--- src/rtl/circuit_sa1_fault_sim_pkg.sv ---
// rtl/circuit_sa1_fault_sim_pkg.sv - fault-site enumeration and helpers for the sa1 fault simulator
package circuit_sa1_fault_sim_pkg;

   localparam int NUM_SITES = 7;

   typedef enum logic [2:0] {
      SITE_A    = 3'd0,
      SITE_B    = 3'd1,
      SITE_C    = 3'd2,
      SITE_N1   = 3'd3,
      SITE_N2   = 3'd4,
      SITE_N3   = 3'd5,
      SITE_F    = 3'd6,
      SITE_NONE = 3'd7
   } site_e;

   // One-hot force mask for a site select; SITE_NONE yields an all-zero mask.
   function automatic logic [NUM_SITES-1:0] site_mask(input logic [2:0] sel);
      logic [NUM_SITES-1:0] m;
      for (int k = 0; k < NUM_SITES; k++) begin
         m[k] = (sel == 3'(k));
      end
      return m;
   endfunction

endpackage

--- src/rtl/circuit_sa1_fault_sim_if.sv ---
// rtl/circuit_sa1_fault_sim_if.sv - stimulus and result bundle of the sa1 fault simulator
interface circuit_sa1_fault_sim_if;
   import circuit_sa1_fault_sim_pkg::*;

   logic                 A;
   logic                 B;
   logic                 C;
   logic [2:0]           fault_sel;
   logic                 cov_clr;
   logic                 F0;
   logic                 F1;
   logic                 detect;
   logic [NUM_SITES-1:0] coverage;

   modport master (
      output A, B, C, fault_sel, cov_clr,
      input  F0, F1, detect, coverage
   );

   modport slave (
      input  A, B, C, fault_sel, cov_clr,
      output F0, F1, detect, coverage
   );

endinterface

--- src/rtl/circuit_sa1_fault_sim_netlist_eval.sv ---
// rtl/circuit_sa1_fault_sim_netlist_eval.sv - reference netlist with per-net force-to-one mask
module circuit_netlist_eval
   import circuit_sa1_fault_sim_pkg::*;
(
   input  logic                 A,
   input  logic                 B,
   input  logic                 C,
   input  logic [NUM_SITES-1:0] force_one,
   output logic                 F
);

   logic a, b, c, n1, n2, n3;

   // Forcing happens at each net's driver so every fanout branch sees the 1.
   assign a  = A | force_one[SITE_A];
   assign b  = B | force_one[SITE_B];
   assign c  = C | force_one[SITE_C];
   assign n1 = (a & b)   | force_one[SITE_N1];
   assign n2 = (~b)      | force_one[SITE_N2];
   assign n3 = (n2 & c)  | force_one[SITE_N3];
   assign F  = (n1 | n3) | force_one[SITE_F];

endmodule

--- src/rtl/circuit_sa1_fault_sim.sv ---
// rtl/circuit_sa1_fault_sim.sv - good/faulty netlist pair with registered detect and sticky coverage
module circuit_sa1_fault_sim
   import circuit_sa1_fault_sim_pkg::*;
(
   input  logic                     clk,
   input  logic                     rst,
   circuit_sa1_fault_sim_if.slave   io
);

   logic [NUM_SITES-1:0] force_mask;
   logic                 good_f;
   logic                 bad_f;
   logic                 det_c;

   assign force_mask = site_mask(io.fault_sel);
   assign det_c      = good_f ^ bad_f;

   circuit_netlist_eval u_good (
      .A         (io.A),
      .B         (io.B),
      .C         (io.C),
      .force_one ('0),
      .F         (good_f)
   );

   circuit_netlist_eval u_bad (
      .A         (io.A),
      .B         (io.B),
      .C         (io.C),
      .force_one (force_mask),
      .F         (bad_f)
   );

   always_ff @(posedge clk or posedge rst) begin
      if (rst) begin
         io.F0       <= 1'b0;
         io.F1       <= 1'b0;
         io.detect   <= 1'b0;
         io.coverage <= '0;
      end else begin
         io.F0     <= good_f;
         io.F1     <= bad_f;
         io.detect <= det_c;
         // Clear beats a same-edge detection; force_mask is zero for SITE_NONE.
         if (io.cov_clr) begin
            io.coverage <= '0;
         end else if (det_c) begin
            io.coverage <= io.coverage | force_mask;
         end
      end
   end

endmodule

--- src/flat_wrapper.sv ---
// flat-port wrapper written by rule: the top's interface ports become plain ports
module circuit_sa1_fault_sim_flat import circuit_sa1_fault_sim_pkg::*;
  (clk, rst, io_A, io_B, io_C, io_fault_sel, io_cov_clr, io_F0, io_F1, io_detect, io_coverage);
  circuit_sa1_fault_sim_if io_i ();
  input  logic clk;
  input  logic rst;
  input wire logic [$bits(io_i.A)-1:0] io_A;
  input wire logic [$bits(io_i.B)-1:0] io_B;
  input wire logic [$bits(io_i.C)-1:0] io_C;
  input wire logic [$bits(io_i.fault_sel)-1:0] io_fault_sel;
  input wire logic [$bits(io_i.cov_clr)-1:0] io_cov_clr;
  output wire logic [$bits(io_i.F0)-1:0] io_F0;
  output wire logic [$bits(io_i.F1)-1:0] io_F1;
  output wire logic [$bits(io_i.detect)-1:0] io_detect;
  output wire logic [$bits(io_i.coverage)-1:0] io_coverage;
  assign io_i.A = io_A;
  assign io_i.B = io_B;
  assign io_i.C = io_C;
  assign io_i.fault_sel = io_fault_sel;
  assign io_i.cov_clr = io_cov_clr;
  assign io_F0 = io_i.F0;
  assign io_F1 = io_i.F1;
  assign io_detect = io_i.detect;
  assign io_coverage = io_i.coverage;
  circuit_sa1_fault_sim u_core (.clk(clk), .rst(rst), .io(io_i));
endmodule
--- config.mk ---
export PLATFORM = ihp-sg13g2
export DESIGN_NAME = circuit_sa1_fault_sim_flat
export DESIGN_NICKNAME = d
export VERILOG_FILES = /design/src/rtl/circuit_sa1_fault_sim_pkg.sv /design/src/rtl/circuit_sa1_fault_sim_if.sv /design/src/rtl/circuit_sa1_fault_sim_netlist_eval.sv /design/src/rtl/circuit_sa1_fault_sim.sv /design/src/flat_wrapper.sv
export SDC_FILE = /design/constraint.sdc
export NUM_CORES = 1
export LEC_CHECK = 0
export ABC_AREA = 0
export BUFFER_PORTS_ARGS = -buffer_cell sg13g2_buf_2
export CAP_MARGIN = 20
export CORE_AREA = 20 20 83 86
export CTS_CLUSTER_SIZE = 5
export DETAILED_ROUTE_END_ITERATION = 10
export DIE_AREA = 0 0 103 106
export PLACE_DENSITY = 0.46
export SYNTH_ARGS = -nofsm -noshare
export SYNTH_HDL_FRONTEND = slang
export SYNTH_SLANG_ARGS = --single-unit
--- constraint.sdc ---
create_clock -name clk -period 0.8 [get_ports clk]
set_input_delay 0 -clock clk [delete_from_list [all_inputs] [get_ports clk]]
set_output_delay 0 -clock clk [all_outputs]
set_load 0.01 [all_outputs]
# --- Word-level counts from Yosys, hierarchy flattened ---
# Cells that the tools add are included.
# W data, S select, Z words.
op_classes:
  shifts: 0
  mux: 2
  multipliers: 0
  add_sub_neg: 0
  eq_ne: 6
  div: 0
  bitwise_logic: 17
  n_reduce_logical: 2
  n_lt_le_gt_ge: 0
op_table:
  columns: ["cell", "count"]
  rows:
  - ["$mux W7", 2]
  - ["$eq A3 B3 Y1 const B", 3]
  - ["$or A1 B1 Y1", 9]
  - ["$or A7 B7 Y7", 1]
  - ["$eq A3 B2 Y1 const B", 2]
  - ["$and A1 B1 Y1", 4]
  - ["$eq A3 B1 Y1 const B", 1]
  - ["$logic_not A3 Y1", 1]
  - ["$not A1 Y1", 2]
  - ["$reduce_bool A2 Y1", 1]
  - ["$xor A1 B1 Y1", 1]
totals:
  in_bits: 9
  latch_bits: 0
  romBits: 0
  n_memories: 0
  ff_bits: 10
  ramBits: 0
  out_inout_bits: 10
  elab_cells: 31

# --- Logic depth before layout (Yosys ltp) ---
depth:
  word_depth: 11
  ltp_mapped: 5
  depth_no_buf: 4

# --- Hierarchy ---
# From an unflattened synthesis, not the netlist that was laid out.
unflattened:
  cells_unflattened: 59
  area_unflattened_um2: 929.0
modules_own_cells:
  columns: ["mod", "seq_area_each_um2", "area_each_um2", "n_inst", "cells_each"]
  rows:
  - ["circuit_sa1_fault_sim", 489.9, 787.4, 1, 45]
  - ["circuit_netlist_eval", 0.0, 70.8, 2, 7]

# --- Worst setup path before layout ---
# Ideal clock, no wire load.
synth_timing:
  path_type: "in2reg"
  startpoint: "in io_B"
  endpoint: "reg u_core.io.coverage[4] (netlist name)"
  setup_ns: 0.128
  arrival_time_ns: 0.483
  path_buffers: 1
  path_slack_ns: 0.189
  t_required_ns: 0.672
  path_stages: 4
  cell_sequence: "buf_16 > mux2_2 > or4_1 > o21ai_1"
synth_via:
  elab_cells_between_ends: 15
  classes_between: "bitwise: 14; reduce/logical: 1"
synth_lines:
  columns: ["element", "line_no", "source"]
  rows:
  - ["start, declared", "flat_wrapper.sv:8", "input wire logic [$bits(io_i.B)-1:0] io_B;"]
  - ["$not A1 Y1", "circuit_sa1_fault_sim_netlist_eval.sv:19", "assign n2 = (~b) | force_one[SITE_N2];"]
  - ["$and A1 B1 Y1", "circuit_sa1_fault_sim_netlist_eval.sv:20", "assign n3 = (n2 & c) | force_one[SITE_N3];"]
  - ["$or A1 B1 Y1 (*)", "circuit_sa1_fault_sim_netlist_eval.sv:21", "assign F = (n1 | n3) | force_one[SITE_F];"]
  - ["via u_core.good_f", "circuit_sa1_fault_sim.sv:11", "logic good_f;"]
  - ["$xor A1 B1 Y1 (*)", "circuit_sa1_fault_sim.sv:16", "assign det_c = good_f ^ bad_f;"]
  - ["$reduce_bool A2 Y1 (no source line) (*)", null, null]
# The timed path passes the listed nets; every way through them passes the cells marked *.
# A chain may end at the register's enable or synchronous reset.

# --- Final worst setup path ---
layout_timing:
  startpoint: "in io_B"
  endpoint: "reg u_core.io.coverage[6] (netlist name)"
layout_via:
  elab_cells_between_ends: 15
  classes_between: "bitwise: 14; reduce/logical: 1"
layout_lines:
  columns: ["element", "line_no"]
  rows:
  - ["$not A1 Y1", "circuit_sa1_fault_sim_netlist_eval.sv:19"]
  - ["$and A1 B1 Y1", "circuit_sa1_fault_sim_netlist_eval.sv:20"]
  - ["$or A1 B1 Y1 (*)", "circuit_sa1_fault_sim_netlist_eval.sv:21"]
  - ["via u_core.good_f", "circuit_sa1_fault_sim.sv:11"]
  - ["$xor A1 B1 Y1 (*)", "circuit_sa1_fault_sim.sv:16"]
  - ["$reduce_bool A2 Y1 (no source line) (*)", null]
# Marks and branches as above.

==> metrics.md <==
| Metric | Value |
|---|---|
| Clock Path Buffers | 2 |
| Post-synthesis sequential area ratio | 48.47% |
| Number of setup buffers added after CTS | 0 |
| Initial antenna violation count | 0 |
| Metal3 Use GR | 5.530% |
| Number of remaining DRC errors | 0 |
| Initial core utilization | 26.78% |
| Gr usage total | 2.909% |
| Placer Congestion | 0.5395 |
| Root Buffer | buf_2 |
| Share of layout cells above drive strength 1 | 26.44% |
| Worst-Margin Slew | 176.7 ps |
| Metal2 capacity usage during global routing | 6.161% |
| Nets@finish | 98 |
| Worst setup EP type | flop |
| Antenna Cells | 0 |
| First-pass GRT wire length | 3.326 mm |
| Post-synthesis sequential element count | 10 |
| Leakage | 0.1642 uW |
| Maxcap violations | 0 |
| Metal4 Track Usage GR | 0% |
| DIE HEIGHT | 106 microns |
| Die W | 103 microns |
| 1st-pass router iterations | 2 |
| Final Hold Slack | 8.627 ps |
| RSZ-0062 raised after global routing | false |
| Post-CTS Resized | 0 |
| Final Setup Violations | 0 |
| Clk sinks | 10 |
| Type of the most critical hold path | in2reg |
| Data arrival, critical path | 560 ps |
| Hold buffer count at CTS | 0 |
| CP Launch Type | input port |
| Critical Path RT | 830 ps |
| Distinct cells, synth | 19 |
| Largest net degree at the start of global routing | 9 |
| DRT iter0 DRCs | 36 |
| Clock transition at path regs | 70 ps |
| Max Clock Skew | 0 ps |
| YS warnings | 1 |
| Max-fanout violation count | 0 |
| CTS H-tree lvls | 1 |
| GRT Residual Overflow | 0 |
| Syn Nets | 72 |
| CTS tree | done |
| Via density | 5.747 |
| # fillers | 266 |
| Netlist Area Pre-Place | 1011 sq um |
| Worst slew margin | 92.95% |
| Vias | 500 |
| Remaining antenna violation count | 0 |
| Setup TNS | 0 ps |
| Cells after synthesis | 63 |
| WS Path Type | in2reg |
| Well-Tap Cells | 0 |
| Area growth syn-to-layout | 17.41% |
| Overall routed net length | 2.060 mm |
| Tmin final | 526.2 ps |
| Number of global-route vias before repair | 566 |
| Clock Latency Late Sink | 170 ps |
| Fmax achieved | 1900 MHz |
| Most common cell after layout, fill and taps aside | buf_2 |
| Slew Limit Fails | 0 |
| CTS Buf Count | 3 |
| Core ar. | 3774 sq um |
| Power per Cell Area | 841.8 nW/um^2 |
| IO Count | 19 |
| Final period utilization | 65.77% |
| Top Usage Layer GRT | Metal2 |
| Most frequent cells in the layout | buf_2 (22), nor2_1 (11), dfrbpq_1 (10), o21ai_1 (7), a21oi_1 (6) |
| Crit Path Max Fanout | 6 |
| DP HPWL | 1.715 mm |
| Drt wl/cell | 23.68 microns |
| Status | complete, no violations |
| Mean Syn Cell Area | 16.04 sq um |
| Site Rows | 16 |
| Die area | 10,920 sq um |
| Final Hold Violating Endpoints | 0 |
| Number of port buffers | 18 |
| Maximum vdd drop | 3.827 mV |
-- cells by family after synthesis --
kind of cell	share of synthesized area, %
simple gates	25.85
compound gates	13.11
flops	48.47
buf+inv	7.361
mux	3.770
xor+xnor	1.436
-- stage by stage --
step / setup slack, ps / instances / power (uW) / util (%) / area [sq um]
after detailed placement: 107.1 / 84 / 831.5 / 30.72 / 1159
after CTS: 275.9 / 87 / 1003 / 31.44 / 1187
final: 273.8 / 87 / 998.9 / 31.44 / 1187
after floorplan: 189.5 / 63 / 782.0 / - / 1011
after global routing: 217.0 / 87 / 1040 / 31.44 / 1187
after global placement: 114.8 / 84 / 831.8 / 30.72 / 1159
-- layer usage --
| layer | wire, microns | share of wire (%) | vias up |
|---|---|---|---|
| Metal1 | - | - | 271 |
| Metal2 | 999 | 48 | 224 |
| Metal3 | 1045 | 51 | 5 |
| Metal4 | 14 | 0.68 | 0 |
| Metal5 | 0 | 0 | - |
-- critical path, stage by stage --
cell and delay (ps):
buf_2 90, mux2_2 200, or4_1 180, o21ai_1 90
-- final cells by class --
| type | instances | area (sq um) | share of cell area [%] |
|---|---|---|---|
| Sequential cell | 10 | 489.9 | 41.28 |
| Inverter | 4 | 21.77 | 1.835 |
| Timing Repair Buffer | 23 | 201.4 | 16.97 |
| Clock buffer | 3 | 27.22 | 2.294 |
| Multi-Input combinational cell | 47 | 446.3 | 37.61 |
-- synth_stat cells, drive strengths merged --
master | count | area [sq um]
nor2 | 11 | 79.83
dfrbpq | 10 | 489.9
o21ai | 7 | 63.50
a21oi | 6 | 54.43
nor2b | 5 | 45.36
inv | 4 | 21.77
nand2b | 3 | 27.22
nor3 | 3 | 27.22
and2 | 2 | 18.14
buf | 2 | 52.62
mux2 | 2 | 38.10
nand2 | 2 | 14.52
nor4 | 2 | 21.77
a221oi | 1 | 14.52
nand3b | 1 | 12.70
or4 | 1 | 14.52
xor2 | 1 | 14.52
-- state kept, by name, summed over array words and instances (netlist names) --
| register | flops |
|---|---|
| u_core.io.coverage | 7 |
| u_core.io.F1 | 1 |
| u_core.io.F0 | 1 |
| u_core.io.detect | 1 |
-- where the power goes --
part | total (uW) | switching (uW) | internal, uW
Sequential | 697 | 4.36 | 693
Clock | 180 | 105 | 74.7
Combinational | 122 | 66.7 | 55.2
-- worst paths after layout --
path	startpoint	endpoint	slack, ps	cells after the start
worst max-delay path	io_B	u_core.io.coverage[6]$_DFFE_PP0P_	270	4
worst min-delay path	io_cov_clr	u_core.io.coverage[0]$_DFFE_PP0P_	9	2
worst max register to register	u_core.io.coverage[2]$_DFFE_PP0P_	u_core.io.coverage[2]$_DFFE_PP0P_	380	2
worst min register to register	u_core.io.coverage[4]$_DFFE_PP0P_	u_core.io.coverage[4]$_DFFE_PP0P_	290	2
max in group asynchronous	rst	u_core.io.coverage[2]$_DFFE_PP0P_	480	3
min in group asynchronous	rst	u_core.io.coverage[5]$_DFFE_PP0P_	170	2
No activity file was read; power rests on OpenSTA's default activity.
